## src/rtl/csr_int_ctrl_pkg.sv

```systemverilog
// rtl/csr_int_ctrl_pkg.sv - IS bit positions, ECFG/ESTAT field offsets and writable masks
package csr_int_ctrl_pkg;

  localparam int IS_SWI0 = 0;
  localparam int IS_HWI0 = 2;
  localparam int IS_TI   = 11;
  localparam int IS_IPI  = 12;

  localparam int ECFG_LIE_OFF    = 0;
  localparam int ECFG_VS_OFF     = 16;
  localparam int ESTAT_IS_OFF    = 0;
  localparam int ESTAT_ECODE_OFF = 16;
  localparam int ESTAT_ESUB_OFF  = 22;

  localparam logic [31:0] ECFG_LIE_WMASK = 32'h0000_1BFF;
  localparam logic [31:0] ECFG_VS_WMASK  = 32'h0000_0007 << ECFG_VS_OFF;
  localparam logic [31:0] ESTAT_SW_WMASK = 32'h0000_0003 << ESTAT_IS_OFF;

  function automatic logic [31:0] masked_write(input logic [31:0] old_val,
                                               input logic [31:0] wdata,
                                               input logic [31:0] wmask,
                                               input logic [31:0] writable);
    logic [31:0] m;
    m = wmask & writable;
    return (old_val & ~m) | (wdata & m);
  endfunction

  // Later indices overwrite earlier ones, so bit 12 wins.
  function automatic logic [3:0] highest_idx(input logic [12:0] p);
    logic [3:0] idx;
    idx = '0;
    for (int i = 0; i < 13; i++) begin
      if (p[i]) idx = 4'(i);
    end
    return idx;
  endfunction

endpackage

```

## src/rtl/csr_int_ctrl_int_sync.sv

```systemverilog
// rtl/csr_int_ctrl_int_sync.sv - flop chain synchronizer for one hardware interrupt line
module int_sync
  import csr_int_ctrl_pkg::*;
#(
  parameter int STAGES = 2
) (
  input  logic i_clk,
  input  logic i_rst,
  input  logic i_d,
  output logic o_q
);

  logic [STAGES-1:0] r_chain;

  always_ff @(posedge i_clk) begin
    if (i_rst) begin
      r_chain <= '0;
    end else begin
      r_chain[0] <= i_d;
      for (int i = 1; i < STAGES; i++) begin
        r_chain[i] <= r_chain[i-1];
      end
    end
  end

  assign o_q = r_chain[STAGES-1];

endmodule

```

## src/rtl/csr_int_ctrl.sv

```systemverilog
// rtl/csr_int_ctrl.sv - ECFG/ESTAT CSRs with interrupt pending, priority and request
module csr_int_ctrl
  import csr_int_ctrl_pkg::*;
#(
  parameter int NUM_HWI     = 8,
  parameter int SYNC_STAGES = 2,
  parameter int VS_EN       = 1
) (
  input  logic               clk,
  input  logic               rst,
  input  logic               ecfg_we,
  input  logic               estat_we,
  input  logic [31:0]        wdata,
  input  logic [31:0]        wmask,
  input  logic               ticlr_we,
  input  logic [NUM_HWI-1:0] hwi,
  input  logic               ipi,
  input  logic               timer_fire,
  input  logic               crmd_ie,
  input  logic               exc_commit,
  input  logic [5:0]         exc_ecode,
  input  logic [8:0]         exc_esubcode,
  output logic [31:0]        ecfg,
  output logic [31:0]        estat,
  output logic               int_req,
  output logic [3:0]         int_idx
);

  localparam logic [31:0] ECFG_WR = (VS_EN != 0) ? (ECFG_LIE_WMASK | ECFG_VS_WMASK) : ECFG_LIE_WMASK;

  logic [31:0] r_ecfg;
  logic [31:0] r_estat_sw;
  logic        r_ti;
  logic        r_ipi;
  logic [5:0]  r_ecode;
  logic [8:0]  r_esub;
  logic        r_int_req;
  logic [3:0]  r_int_idx;

  logic [7:0]  w_hwi_is;
  logic [31:0] w_estat;
  logic [12:0] w_pend;

  for (genvar k = 0; k < 8; k++) begin : g_hwi
    if (k < NUM_HWI) begin : g_on
      int_sync #(.STAGES(SYNC_STAGES)) u_sync (
        .i_clk (clk),
        .i_rst (rst),
        .i_d   (hwi[k]),
        .o_q   (w_hwi_is[k])
      );
    end else begin : g_off
      assign w_hwi_is[k] = 1'b0;
    end
  end

  // r_estat_sw only ever holds the software IS bits; every other field is live hardware state.
  always_comb begin
    w_estat                            = r_estat_sw;
    w_estat[IS_HWI0 +: 8]              = w_hwi_is;
    w_estat[IS_TI]                     = r_ti;
    w_estat[IS_IPI]                    = r_ipi;
    w_estat[ESTAT_ECODE_OFF +: 6]      = r_ecode;
    w_estat[ESTAT_ESUB_OFF +: 9]       = r_esub;
  end

  assign w_pend = w_estat[IS_SWI0 +: 13] & r_ecfg[ECFG_LIE_OFF +: 13];

  always_ff @(posedge clk) begin
    if (rst) begin
      r_ecfg     <= '0;
      r_estat_sw <= '0;
      r_ti       <= 1'b0;
      r_ipi      <= 1'b0;
      r_ecode    <= '0;
      r_esub     <= '0;
      r_int_req  <= 1'b0;
      r_int_idx  <= '0;
    end else begin
      if (ecfg_we) r_ecfg <= masked_write(r_ecfg, wdata, wmask, ECFG_WR);
      if (estat_we) r_estat_sw <= masked_write(r_estat_sw, wdata, wmask, ESTAT_SW_WMASK);
      // A timer expiry coinciding with a clear must not be lost.
      if (timer_fire) r_ti <= 1'b1;
      else if (ticlr_we && wdata[0]) r_ti <= 1'b0;
      r_ipi <= ipi;
      if (exc_commit) begin
        r_ecode <= exc_ecode;
        r_esub  <= exc_esubcode;
      end
      r_int_req <= (|w_pend) & crmd_ie;
      r_int_idx <= highest_idx(w_pend);
    end
  end

  assign ecfg    = r_ecfg;
  assign estat   = w_estat;
  assign int_req = r_int_req;
  assign int_idx = r_int_idx;

endmodule

```

## config.mk

```make
export PLATFORM = asap7
export DESIGN_NAME = csr_int_ctrl
export DESIGN_NICKNAME = d
export VERILOG_FILES = /design/src/rtl/csr_int_ctrl_pkg.sv /design/src/rtl/csr_int_ctrl_int_sync.sv /design/src/rtl/csr_int_ctrl.sv
export SDC_FILE = /design/constraint.sdc
export NUM_CORES = 1
export LEC_CHECK = 0
export BUFFER_PORTS_ARGS = -buffer_cell BUFx2_ASAP7_75t_R
export CORE_MARGIN = 1
export CORE_UTILIZATION = 49
export CORNER = TC
export DETAILED_ROUTE_END_ITERATION = 7
export PLACE_DENSITY = 0.87
export SYNTH_ARGS = -nofsm -noshare
export SYNTH_HDL_FRONTEND = slang
export SYNTH_SLANG_ARGS = --single-unit
```

## constraint.sdc

```tcl
# times in ps, capacitances in fF
create_clock -name clk -period 560 [get_ports clk]
set_clock_uncertainty 20 [all_clocks]
set_input_delay 28 -clock clk [delete_from_list [all_inputs] [get_ports clk]]
set_output_delay 28 -clock clk [all_outputs]
set_load 2 [all_outputs]
```

Word level (Yosys, flattened, before mapping) --
Index checks and enable logic that the tools add are counted.
Word-level totals: register bits after elaboration 102, input bits 96, output and inout bits 69, logic and storage cells 45
Operators by class: mux-type cells 14, reductions and logical operators 4, bitwise operators 10
Operators with widths (count):
- AND 32 bit | 2
- OR 32 bit | 2
- two-way mux 4 bit | 11
- AND 32 x 19 -> 32 bit | 1
- AND 32 x 2 -> 32 bit | 1
- inverter 19 -> 32 bit | 1
- inverter 2 -> 32 bit | 1
- AND 13 bit | 1
- OR reduction 13 bit | 1
- two-way mux 1 bit | 3
- nonzero test 2 bit | 1
- OR reduction 2 bit | 1
- AND 1 bit | 1
- logical AND 1 bit | 1

Depth between registers and ports, before layout --
Gate-level depths: netlist of run 1.
depth after elaboration 13, gate-level depth with buffers 5, gate-level depth less buffers 4

By module --
A second synthesis of run 1 with hierarchy kept.
Unflattened totals: cell total of the unflattened synthesis 289, area total of the unflattened synthesis 35.371 um^2
Modules (own cells, without submodules):
- csr_int_ctrl | sequential area each 11.372 um^2, area each 28.023 um^2, cells an instance 241, instances 1
- int_sync | sequential area each 0.583 um^2, area each 0.919 um^2, cells an instance 6, instances 8

Worst setup path before layout of run 1 --
OpenSTA, ideal clock, no wires.
kind register to register, start register r_ecfg[5] (netlist: ecfg[5]), end register r_int_idx[0] (netlist: int_idx[0]), required time 519.9 ps, setup time 20.1 ps, cell stages (with the launch flop) 5, period minus slack after synthesis 197.1 ps, path slack 362.9 ps, path buffers 0, arrival 157.0 ps, cell sequence DFFHQNx1 OR2x2 AO32x1 OAI21x1 OA211x2
Between the ends: word-level cells in the longest chain between the ends 8
RTL lines:
- start, declared | line csr_int_ctrl.sv:31 | logic [31:0] r_ecfg;
- start signal, assigned | line csr_int_ctrl.sv:80 | if (ecfg_we) r_ecfg <= masked_write(r_ecfg, wdata, wmask, ECFG_WR);
- AND 13 bit | line csr_int_ctrl.sv:67 | assign w_pend = w_estat[IS_SWI0 +: 13] & r_ecfg[ECFG_LIE_OFF +: 13];
- two-way mux 4 bit (7 in a row) | line csr_int_ctrl_pkg.sv:33 | if (p[i]) idx = 4'(i);
- end signal, assigned | line csr_int_ctrl.sv:91 | r_int_idx <= highest_idx(w_pend);
- end, declared | line csr_int_ctrl.sv:38 | logic [3:0] r_int_idx;
Every way passes these cells. A chain may end at the register's enable or synchronous reset.

Worst setup path after layout of run 1 --
start register r_ti, end register r_int_req (netlist: int_req)
Between the ends: word-level cells in the longest chain between the ends 3
RTL lines:
- start, declared | line csr_int_ctrl.sv:33 | logic r_ti;
- start signal, assigned | line csr_int_ctrl.sv:73 | r_ti <= 1'b0;
- start signal, assigned | line csr_int_ctrl.sv:83 | if (timer_fire) r_ti <= 1'b1;
- start signal, assigned | line csr_int_ctrl.sv:84 | else if (ticlr_we && wdata[0]) r_ti <= 1'b0;
- AND 13 bit | line csr_int_ctrl.sv:67
- OR reduction 13 bit | line csr_int_ctrl.sv:90 | r_int_req <= (|w_pend) & crmd_ie;
- AND 1 bit | line csr_int_ctrl.sv:90
- end signal, assigned | line csr_int_ctrl.sv:90
- end, declared | line csr_int_ctrl.sv:37 | logic r_int_req;
Every way passes these cells.

==> flow_results.org, run 1 <==
** Status
- Result of the run :: finished clean

** STA
- Slack of the critical path :: 330 ps
- Final clock period utilization by the worst path :: 41.1%
- Counting I/O delays and the setup requirement, the final critical path takes 230 ps.
- Setup repair after global routing missed its margin :: no
- Hold WS :: 0.735 ps
- The hold violation count in the final report came to 0.
- Setup violations remaining at the end of the flow were counted as 0.
- In this run the tightest slew margin relative to its limit is 62.0%.
- Timing would allow up to 4340 MHz.
- For the final routed database, the setup TNS stands at 0 ps.
- For the pin with the worst max-slew slack, the measured transition is 122 ps.
- The final max-slew violation count is 0.

** Detailed routing
- DRT M2 WL :: 263 um
- The final route contains 3018 vias.
- DRC violations left :: 0
- The first routing iteration left 50 violations.
- Summed over all nets, wire length on M4 after detailed routing comes to 62 um.
- Wires add up to 819 um.
- For this run, the detailed router's first-pass iteration total came to 4.
- Antenna-violating nets left :: 0
- Routed length on M3 :: 417 um
- Using the TritonRoute via totals, the vias-per-cell ratio works out to 5.37.
- After detailed routing, the average wire length per cell comes to 1.46 um.

** Clocking
- In this run the number of H-tree levels came out at 2.
- Total clock buffers created by CTS :: 5
- The cell sitting at the root of the clock tree is a BUFx2.
- Clock-pin slew on the worst setup and hold paths :: 45 ps
- The clock drives 55 sinks.
- TritonCTS built the clock tree.
- In this run the post-CTS setup repair buffer count came out at 0.
- In this run, post-CTS repair resized a total of 0 instances.
- The clock passes through at most 2 buffers.
- The later pin in the worst-skew pair is clocked with a latency of 58 ps.

** Die
- Die area :: 110 um^2
- The floorplan has 31 rows.
- Measured along the y axis, the die boundary spans 10.5 um.
- For this configuration, the core starts out at a cell density of 49.9%.
- From left edge to right edge, the die measures 10.5 um.
- For this design the top-level I/O count stands at 165.
- Core ar. :: 70.5 um^2

** Layout
- Relative to the synthesized area, the layout overhead comes to 46.5%.
- Post-Layout Inst Area :: 51.6 um^2
- Highest-count cells in the layout ignoring fill and taps :: BUFx2 (229), INVx1 (61), DFFHQNx1 (55), NAND2x1 (50), OA211x2 (33)
- After filler insertion, the fill cell instance count of the layout stands at 369.
- Once layout is complete, the utilization of the core stands at 73.1%.
- In the final layout, the multi-input gates occupy 13.0 um^2.
- In the final layout, the share of cells above drive strength 1 is 57.8%.
- The number of antenna diodes in the final layout is 0.
- Nets :: 595
- Leaving out fill and tap cells, the most frequent cell in the layout is BUFx2.
- The finished layout holds 562 standard cells, fillers aside.
- Area of all sequential standard cells :: 16.0 um^2

** Pwr
- In this run the power density over the cells is 4580 nW/um^2.
- Overall power consumption after layout is estimated at 0.236 mW.
- Static Leak :: 43.5 nW
- Internal power of the cells :: 0.171 mW
- For this design the total switching power over the nets is 0.0647 mW.
- Net switching is 27.4% of the power.
- The worst-case IR drop observed on VDD is 0.00125 V.
- Sequential cells burn 53.9% of the power.
- Power share of the clock group :: 21.9%
- Per report_power, the combinational group accounts for 24.2% of the total.

** Global route
- Total gr overflow :: 0
- Maximum number of pins on one net before global-route repair :: 46
- The first global-routing pass estimated 1.25 mm of wire.
- Number of global-route vias before repair :: 3060
- Total routing usage reported by global routing :: 8.81%

** Synthesis
- Cell count after synthesis :: 290
- Yosys reg bits :: 55
- The largest total area in the synthesized netlist belongs to DFFHQNx1.
- The number of different library cells used by synthesis comes to 24.
- Biggest area contributors in the synthesized netlist :: DFFHQNx1 (46%), NAND2x1 (12%), OA211x2 (11%)
- Cell area after synthesis :: 35.2 um^2
- Of the post-synthesis cell area, the dominant cell type holds 45.6%.
- Average footprint of a synthesized cell :: 0.121 um^2
- Portion of the post-synthesis area used by sequential elements :: 45.6%
- For this run, the number of Yosys warnings is 1.

** Setup path
- The worst setup path is launched from a flop.
- CP required :: 600 ps
- Worst setup path category :: reg2reg
- Across all register-to-register paths, the minimum setup slack is 330 ps.
- STA classifies the critical path endpoint as a flop.
- Of all nets on the critical path, the largest fanout is 5.
- Data arrives at the worst endpoint at 270 ps.

** Run
- Max-cap violations :: 0

** Place
- Worst Setup Slack post-DPL :: 353 ps
- Area after detailed placement :: 42.5 um^2
- Once detailed placement completed, the half-perimeter wirelength came to 528 um.
- Number of instances in the placed design :: 439
- Count of port buffers added during placement :: 108
- Gp weighted congestion :: 0.554

** Min path
- The worst hold path belongs to the class in2reg.
## power by group through the flow
stage          clock (mW)  sequential (mW)  combinational, mW
3_5_place_dp            0            0.132             0.0426
5_1_grt            0.0548            0.128             0.0600
2_1_floorplan           0            0.132             0.0313
6_report           0.0516            0.127             0.0572
3_3_place_gp            0            0.132             0.0422
4_1_cts            0.0526            0.127             0.0549
## cells by family after synthesis
logic type	count (synthesis)	synth area share, %
DFF	55	45.6
other	1	0.124
buffers and inverters	105	17.3
AOI/OAI and AO/OA	48	16.6
and+or+nand+nor	81	20.4
## cell usage after synthesis
library cell / count
AND2x2: 11
AND3x2: 1
AO32x1: 2
AOI21x1: 1
AOI221x1: 1
BUFx2: 39
BUFx6f: 3
DFFHQNx1: 55
INVx1: 61
INVx2: 1
INVx3: 1
NAND2x1: 50
NAND2x2: 1
NOR2x1: 13
OA211x2: 33
OA21x2: 3
OA222x2: 1
OA22x2: 3
OAI21x1: 2
OAI22x1: 2
OR2x2: 3
OR3x1: 1
OR4x1: 1
TIELOx1: 1
## what timing repair did
| item | CTS | global route |
|---|---|---|
| setup endpoints to repair | 0 | 0 |
| hold buffers | 101 | 14 |
| hold endpoints to repair | 52 | 14 |
## final timing paths
kind                                         from                              end  cells past startpoint
hold reg to reg   g_hwi[6].g_on.u_sync.r_chain[0]  g_hwi[6].g_on.u_sync.r_chain[1]                      1
setup reg to reg                             r_ti                          int_req                      5
hold / removal                          wmask[16]                         ecfg[16]                      4
setup / recovery                             r_ti                          int_req                      5
## flip-flops by register name (all words and copies together) (netlist names)
signal                     cells
r_ti                           1
r_estat_sw                     2
r_ipi                          1
int_idx                        4
r_ecode                        6
ecfg                          15
int_req                        1
r_esub                         9
g_hwi.g_on.u_sync.r_chain     16
## cell type report
cell class | instances | area share, %
well taps | 62 | 3.51
multi-input cells | 129 | 25.3
tie cells | 22 | 1.87
repair buffers | 223 | 31.5
flip-flops and latches | 55 | 31.1
inverters | 63 | 5.43
clock buffers | 8 | 1.30
## per-layer routing
| metal | vias to the layer above | part of all wire (%) | GRT usage, % |
|---|---|---|---|
| M3 | 174 | 51 | 19.5 |
| M4 | 87 | 7.6 | 2.87 |
| M1 | 1258 | - | - |
| M6 | 0 | 0 | 0 |
| M2 | 1499 | 32 | 15.5 |
| M5 | 0 | 9.3 | 5.01 |
| M7 | - | 0 | 0 |
## worst max-delay path, stage by stage, from the launching register on
cell,delay [ps]
DFFHQNx1,83
OAI22x1,23
OR3x1,35
OR4x1,34
AND3x2,19
BUFx2,18
(Power assumes the default switching activity.)
==> run 2, diff against run 1 <==
Settings changed: ABC_AREA set to 1, CORE_UTILIZATION 49 to 45, PLACE_DENSITY 0.87 to 0.81.
Clock period 560 ps to 230 ps, I/O delays scaled along.
==> flow_results.org, run 2 <==
** Setup path
- The count of buffer and inverter cells on the critical path came to 2 (+1).
- The depth of the worst register-to-register path is 7 (+2).
- Crit start category :: flop
- Critical Path End :: int_idx[2]
- The peak fanout along the critical path was 2 (-3).
- CP Cell Sequence :: INVx8, NAND2x2, OA21x2, INVx2, NOR2x2, NOR2x1, OA21x2
- R2R Setup Slk :: 17 ps (-312 ps)
- Tracing the worst setup path back leads to its startpoint at g_hwi[5].g_on.u_sync.r_chain[1].
- Launch instance of the worst register-to-register path :: g_hwi[5].g_on.u_sync.r_chain[1]
- Crit-path max cell delay :: 79 ps (-4 ps)
- The worst register-to-register path ends at int_idx[2].
- Kind of cell with the highest combined delay on the critical path :: flip-flops
- STA classifies the critical path endpoint as a flop.
- Stages on worst setup path :: 7 (+2)
- Worst setup path category :: reg2reg
- The required time of the critical path came to 256 ps (-344 ps).
- In this design, the critical path's most frequently occurring cell is OA21x2.
- The arrival time reported for the critical path endpoint was 239 ps (-32 ps).
- Library cell contributing the largest single delay on the critical path :: DFFHQNx1

** Global route
- Total routing usage reported by global routing :: 8.83% (+0.017 points)
- The largest net degree at the start of global routing came to 46 (unchanged).
- The global-route wire length before repair was 1.30 mm (+4.1%).
- The number of global-route vias before repair is 3010 (-1.6%).
- Total gr overflow :: 0 (unchanged)

** Detailed routing
- The DRC marker count from the first detailed-route iteration came to 58 (+16%).
- Average wire per cell in the routed design :: 1.53 um (+5.2%)
- 1st-pass router iterations :: 2 (-2)
- Via count :: 3324 (+10%)
- Vias per std cell :: 5.23 (-2.7%)
- The remaining routing DRC violations came to 0 (unchanged).
- The detailed-route wire length came to 975 um (+19%).
- The number of nets still failing antenna checks after routing came to 0 (unchanged).

** Layout
- The library cell used most frequently in the layout, excluding fill and tap cells, is BUFx2.
- The top cell types in the final layout, fill and taps aside, are BUFx2 (304), DFFHQNx1 (55), INVx1 (44), OA21x2 (37), NAND2x1 (33).
- Ant diodes :: 0 (unchanged)
- Register bank with the most flops :: g_hwi.g_on.u_sync.r_chain
- Number of flip-flops in the largest register :: 16 (unchanged)
- The layout cell share with drive strength beyond 1 was 66.6% (+8.8 points).
- The count of nets after finishing is 668 (+12%).
- Area delta synth->final :: 62.7%

** Synthesis
- The most used flip-flop cell after synthesis is DFFHQNx1.
- Synth area leader :: DFFHQNx1
- Yosys instantiated no cell more often than DFFHQNx1.
- Top cell type's share of synthesized area :: 45.7% (+0.15 points)
- Ranked by total cell area, the synthesized netlist is headed by DFFHQNx1 (46%), OA21x2 (11%), NAND2x1 (8.2%).
- Synth warn :: 1 (unchanged)
- The register area share after synthesis came to 45.7% (+0.15 points).
- The mean post-synth cell area was 0.123 um^2 (+1.1%).
- Cell count after synthesis :: 286 (-1.4%)
- Cell area after synthesis :: 35.1 um^2 (-0.33%)
- Yosys reg bits :: 55 (unchanged)
- The distinct cell type count after synthesis is 24 (unchanged).
- Fraction of registers with async set/reset :: 0% (unchanged)
- Sorting the synthesized cells by how often they occur yields DFFHQNx1 (55), INVx1 (44), BUFx2 (37), OA21x2 (37), NAND2x1 (33).

** Pwr
- The cell-internal power is 0.425 mW (+150%).
- Relative contribution of combinational cells to total power :: 28.7% (+4.5 points)
- Part of the power in registers :: 51.8% (-2.1 points)
- Power share of the clock group :: 19.5% (-2.4 points)
- The power per standard cell area came to 10400 nW/um^2 (+130%).
- Fraction of power spent switching nets :: 28.6% (+1.2 points)
- Static Leak :: 50.5 nW (+16%)
- The net switching power is 0.170 mW (+160%).
- Peak supply drop :: 0.00337 V (+170%)

** Clocking
- TritonCTS built the clock tree.
- The number of buffers created by CTS came to 5 (unchanged).
- The clock-pin slew of the registers on the worst-case setup and hold paths is 49 ps (+4 ps).
- Level count of the clock H-tree :: 2 (unchanged)
- Post-CTS Resized :: 0 (unchanged)
- The total clock sinks was 55 (unchanged).
- Insertion delay to the later sink of the worst-skew pair :: 59 ps (about the same)
- Buffers from clock root to sink, at most :: 2 (unchanged)
- The tree is rooted in a BUFx2.

** STA
- The worst relative slew slack was 67.7% (+5.7 points).
- Total negative slack for setup checks :: 0 ps (unchanged)
- The final critical delay including setup and external delays is 213 ps (-17.8 ps).
- Setup repair after global routing missed its margin :: no
- Final hold violations :: 0 (unchanged)
- Number of setup violations in the final report :: 0 (unchanged)
- Max Clk Rate :: 4710 MHz (+8.4%)
- Final clock period utilization by the worst path :: 92.4% (+51 points)
- Count of final max-slew check failures :: 0 (unchanged)
- Hold WS :: 2.20 ps (+1.47 ps)
- Slack of the critical path :: 17.5 ps (-312 ps)
- Worst Tran Pin Value :: 103 ps (-18.3 ps)

** Die
- The number of placed I/O pins came to 165 (unchanged).
- Die area :: 117 um^2 (+6.9%)
- The count of standard-cell rows was 32 (+3.2%).
- Initial core utilization :: 46.4% (-3.5 points)
- Core ar. :: 75.6 um^2 (+7.2%)
- The horizontal extent of the die is 10.8 um (+3.4%).
- The height of the die came to 10.8 um (+3.4%).

** Place
- Worst Setup Slack post-DPL :: 24.4 ps (-329 ps)
- The weighted congestion reported at the end of routability-driven placement is 0.559 (+0.90%).
- The detailed placement HPWL is 544 um (+3.0%).
- The number of port buffers was 108 (unchanged).

** Run
- The total of max-cap violations was 0 (unchanged).

** Status
- Result of the run :: finished clean

** Min path
- Path type of the worst min-delay path :: in2reg
==> run 2: cell count changes after synthesis, sizes merged, moves of 4 or more <==
cell	previous run	this run
OA21	3	37
OA211	33	13
NAND2	51	35
INV	63	55
AO21	0	6
AOI21	1	5
==> run 2: cells by family (layout without fill, tap and decap cells) <==
kind of cell	count (synthesis)	count (layout)	synth area share, %
AOI/OAI and AO/OA	64	64	19.3
buffers and inverters	96	361	16.8
and+or+nand+nor	70	70	18.0
other	1	22	0.125
DFF	55	55	45.7
==> run 2: worst min-delay path by stage <==
| stage | start | end | depth (start not counted) | slack (ps) |
|---|---|---|---|---|
| 2_1_floorplan | hwi[0] | g_hwi[0].g_on.u_sync.r_chain[0] | 1 | -1 |
| 3_3_place_gp | hwi[1] | g_hwi[1].g_on.u_sync.r_chain[0] | 2 | 16 |
| 3_5_place_dp | hwi[6] | g_hwi[6].g_on.u_sync.r_chain[0] | 2 | 15 |
| 4_1_cts | wdata[8] | ecfg[8] | 2 | -43 |
| 5_1_grt | exc_commit | r_ecode[0] | 4 | 1 |
| 6_report | exc_commit | r_ecode[0] | 4 | 2 |
==> run 2: what timing repair did <==
item	in CTS	in global routing
setup buffers	0	0
setup endpoints to repair	0	0
hold endpoints to repair	55	54
hold buffers	103	87
==> run 2: power by group through the flow <==
stage	combinational, mW	clock (mW)	sequential (mW)
after floorplan	0.0808	0	0.319
after global placement	0.109	0	0.320
after detailed placement	0.110	0	0.320
after CTS	0.141	0.115	0.308
after global routing	0.178	0.123	0.309
final	0.171	0.116	0.308
==> run 2: layer usage <==
| metal | share of wire (%) | vias to the layer above | track usage [%] | wire length, um |
|---|---|---|---|---|
| M7 | 0 | - | 0 | 0 |
| M6 | 0 | 0 | 0 | 0 |
| M5 | 6.5 | 0 | 3.90 | 63 |
| M4 | 11 | 74 | 4.43 | 104 |
| M3 | 52 | 222 | 18.6 | 508 |
| M2 | 31 | 1632 | 16.1 | 298 |
| M1 | - | 1396 | - | - |
==> run 2: cell type report <==
cell class,instances,area [um^2]
clock buffer,6,0.437
clock inverter,1,0.0729
fill,357,18.5
inverter,55,2.77
multi-input combinational,134,13.1
sequential,55,16.0
tap,64,1.87
tie,22,0.962
timing repair buffer,299,21.8
==> run 2: tightest hold or removal path, delay by kind of cell <==
family | cells | cell delay, ps
AOI/OAI and AO/OA | 2 | 46
buffers and inverters | 2 | 46
==> run 2: stage by stage <==
stage          instances  power [mW]  utilization [%]  cell area, um^2
3_5_place_dp         439       0.430             56.5             42.7
4_1_cts              549       0.563             67.1             50.7
5_1_grt              636       0.610             75.5             57.0
3_3_place_gp         439       0.429             56.5             42.7
6_report             636       0.594             75.5             57.0
2_1_floorplan        307       0.400                -             36.0
==> run 3, diff against run 2 <==
Settings changed: ABC_AREA 1 to unset, BUFFER_PORTS_ARGS -buffer_cell BUFx2_ASAP7_75t_R to -buffer_cell BUFx3_ASAP7_75t_R.
==> flow_results.org, run 3 (synthesis results as in run 1) <==
** Detailed routing
- The final routed wire length divided by cell count is 1.52 um (-0.92%).
- Via count :: 3428 (+3.1%)
- The number of nets still failing antenna checks after routing is 0 (unchanged).
- 1st-pass router iterations :: 2 (unchanged)
- The DRC marker count from the first detailed-route iteration was 85 (+47%).
- The post-detailed-route via-to-cell ratio is 5.39 (+3.1%).
- The wire length on M2 was 311 um (+4.4%).
- The remaining routing DRC violations came to 0 (unchanged).
- The wire length on M4 is 68 um (-35%).
- Total detailed-routing wirelength :: 966 um (-0.92%)
- Routed length on M3 :: 500 um (-1.6%)

** Die
- Boundary Pins :: 165 (unchanged)
- The height of the die came to 10.8 um (+0.14%).
- The count of standard-cell rows is 32 (unchanged).
- The overall die area was 118 um^2 (+0.28%).
- The floorplan core area was 76.0 um^2 (+0.62%).
- Width of the chip :: 10.8 um (+0.14%)
- The starting utilization of the core area was 46.3% (-0.13 points).

** Clocking
- Buffer cell driving the clock tree root :: BUFx2
- Total clock buffers created by CTS :: 5 (unchanged)
- Clock-pin slew on the worst setup and hold paths :: 48 ps (about the same)
- Insertion delay to the later sink of the worst-skew pair :: 58 ps (about the same)
- Level count of the clock H-tree :: 2 (unchanged)
- The total clock sinks is 55 (unchanged).
- The number of gates resized after cts came to 0 (unchanged).
- Buffers inserted during post-CTS setup optimization :: 0 (unchanged)
- The number of buffers on the longest clock path is 2 (unchanged).
- TritonCTS clock tree :: done

** Layout
- The layout cell share with drive strength beyond 1 is 63.1% (-3.5 points).
- The count of nets after finishing was 667 (-0.15%).
- Ant diodes :: 0 (unchanged)
- The final standard cell count with taps included and fillers excluded is 636 (unchanged).
- Commonest non-fill, non-tap cell in the layout :: BUFx2
- Ranked by flip-flop count, first place goes to g_hwi.g_on.u_sync.r_chain.
- The final-layout fill cell count is 364 (+2.0%).
- Leaving out fill and tap cells, the most frequent cells in the layout are BUFx2 (192), BUFx3 (109), INVx1 (61), DFFHQNx1 (55), NAND2x1 (50).
- The area growth from synthesis to layout is 66.1%.
- The number of flip-flops under the largest register name was 16 (unchanged).

** Global route
- Global-route wire length before repair :: 1.31 mm (+0.38%)
- The number of global-route vias before repair came to 3007 (-0.10%).
- The overall fraction of global-route tracks in use came to 8.41% (-0.42 points).
- Total gr overflow :: 0 (unchanged)
- The largest net degree at the start of global routing was 46 (unchanged).

** Min path
- Path type of the worst min-delay path :: in2reg

** Place
- The cell count after placement is 442 (+0.68%).
- The weighted congestion reported at the end of routability-driven placement was 0.547 (-2.1%).
- The number of port buffers is 108 (unchanged).
- Worst Setup Slack post-DPL :: 24.8 ps (+0.409 ps)
- Detailed placer's ending HPWL :: 543 um (-0.13%)

** STA
- The final critical delay including setup and external delays came to 218 ps (+5.06 ps).
- Count of final max-slew check failures :: 0 (unchanged)
- Worst Tran Pin Value :: 88.4 ps (-14.9 ps)
- Slack of the critical path :: 12.4 ps (-5.06 ps)
- Number of setup violations in the final report :: 0 (unchanged)
- Setup repair after global routing left no endpoint under its margin.
- Normalized max-slew margin :: 72.4% (+4.7 points)
- Total negative slack for setup checks :: 0 ps (unchanged)
- The hold violation count in the final report was 0 (unchanged).
- Final clock period utilization by the worst path :: 94.6% (+2.2 points)
- The maximum operating frequency came to 4600 MHz (-2.3%).

** Setup path
- CP Cell Sequence :: BUFx3, INVx1, BUFx3
- The required time of the critical path is 199 ps (-58 ps).
- Top fanout value on the critical path :: 3 (+1)
- By instance count, the cell type seen most on the critical path is BUFx3.
- Arrival time at the worst endpoint :: 186 ps (-53 ps)
- The worst stage delay on the critical path came to 69 ps (-10 ps).
- STA classifies the critical path startpoint as a flop.
- Library cell contributing the largest single delay on the critical path :: DFFHQNx1
- The setup path with the least slack is of type reg2out.
- STA classifies the critical path endpoint as a primary output.

** Pwr
- The static leakage is 53.3 nW (+5.6%).
- The power per standard cell area is 10500 nW/um^2 (+0.44%).
- Peak supply drop :: 0.00421 V (+25%)

** Run
- The total of max-cap violations came to 0 (unchanged).

** Status
- Result of the run :: finished clean
==> run 3: changes by cell type in the layout (fill, tap and decap cells not counted), moves of 5 or more <==
| cell | delta |
|---|---|
| AO21x1 | -5 |
| BUFx2 | -112 |
| BUFx3 | +108 |
| INVx1 | +17 |
| INVx2 | -7 |
| NAND2x1 | +17 |
| OA211x2 | +20 |
| OA21x2 | -34 |
==> run 3: layer usage <==
layer | global-route usage, % | share of wire (%) | vias up
M7 | 0 | 0 | -
M6 | 0 | 0 | 0
M5 | 4.93 | 8.9 | 0
M4 | 2.34 | 7.0 | 93
M3 | 17.2 | 52 | 220
M2 | 16.7 | 32 | 1713
M1 | - | - | 1402
==> run 3: area by class of cell <==
cell class              instances  area (um^2)  share of cell area (%)
flip-flops and latches         55         16.0                    27.4
clock buffers                   8        0.671                    1.15
multi-input cells             129         13.0                    22.3
tie cells                      22        0.962                    1.65
inverters                      63         2.80                    4.79
repair buffers                295         23.1                    39.5
well taps                      64         1.87                    3.19
==> run 3: final timing paths <==
kind | startpoint | endpoint | slack (ps) | cells past startpoint
max | ecfg[11] | ecfg[11] | 12 | 3
min reg2reg | g_hwi[0].g_on.u_sync.r_chain[0] | g_hwi[0].g_on.u_sync.r_chain[1] | 22 | 1
min | ecfg_we | ecfg[8] | 6 | 4
max reg2reg | r_ti | int_req | 15 | 4
==> run 3: where the power goes <==
part	switching (mW)	internal, mW
combinational	0.0703	0.105
clock	0.0844	0.0423
sequential	0.0120	0.297
total	0.167	0.445
==> run 3: timing repair <==
action / in CTS / in global routing
endpoints found under the hold margin: 53 / 38
hold buffers: 101 / 85
setup endpoints to repair: 0 / 0
==> run 3: worst max-delay path, delay by kind of cell, from the launching register on <==
family	cells	cell delay (ps)
flip-flops	1	69
buffers and inverters	3	59
==> run 3: metrics by stage <==
step | total power, mW | hold WS [ps] | utilization [%] | cell area, um^2
floorplan | 0.397 | -5.43 | - | 36.1
global placement | 0.437 | 10.8 | 58.1 | 44.2
detailed placement | 0.438 | 11.0 | 58.1 | 44.2
CTS | 0.585 | -29.2 | 68.7 | 52.3
global route | 0.629 | 2.71 | 76.9 | 58.5
finish | 0.612 | 5.79 | 76.9 | 58.5
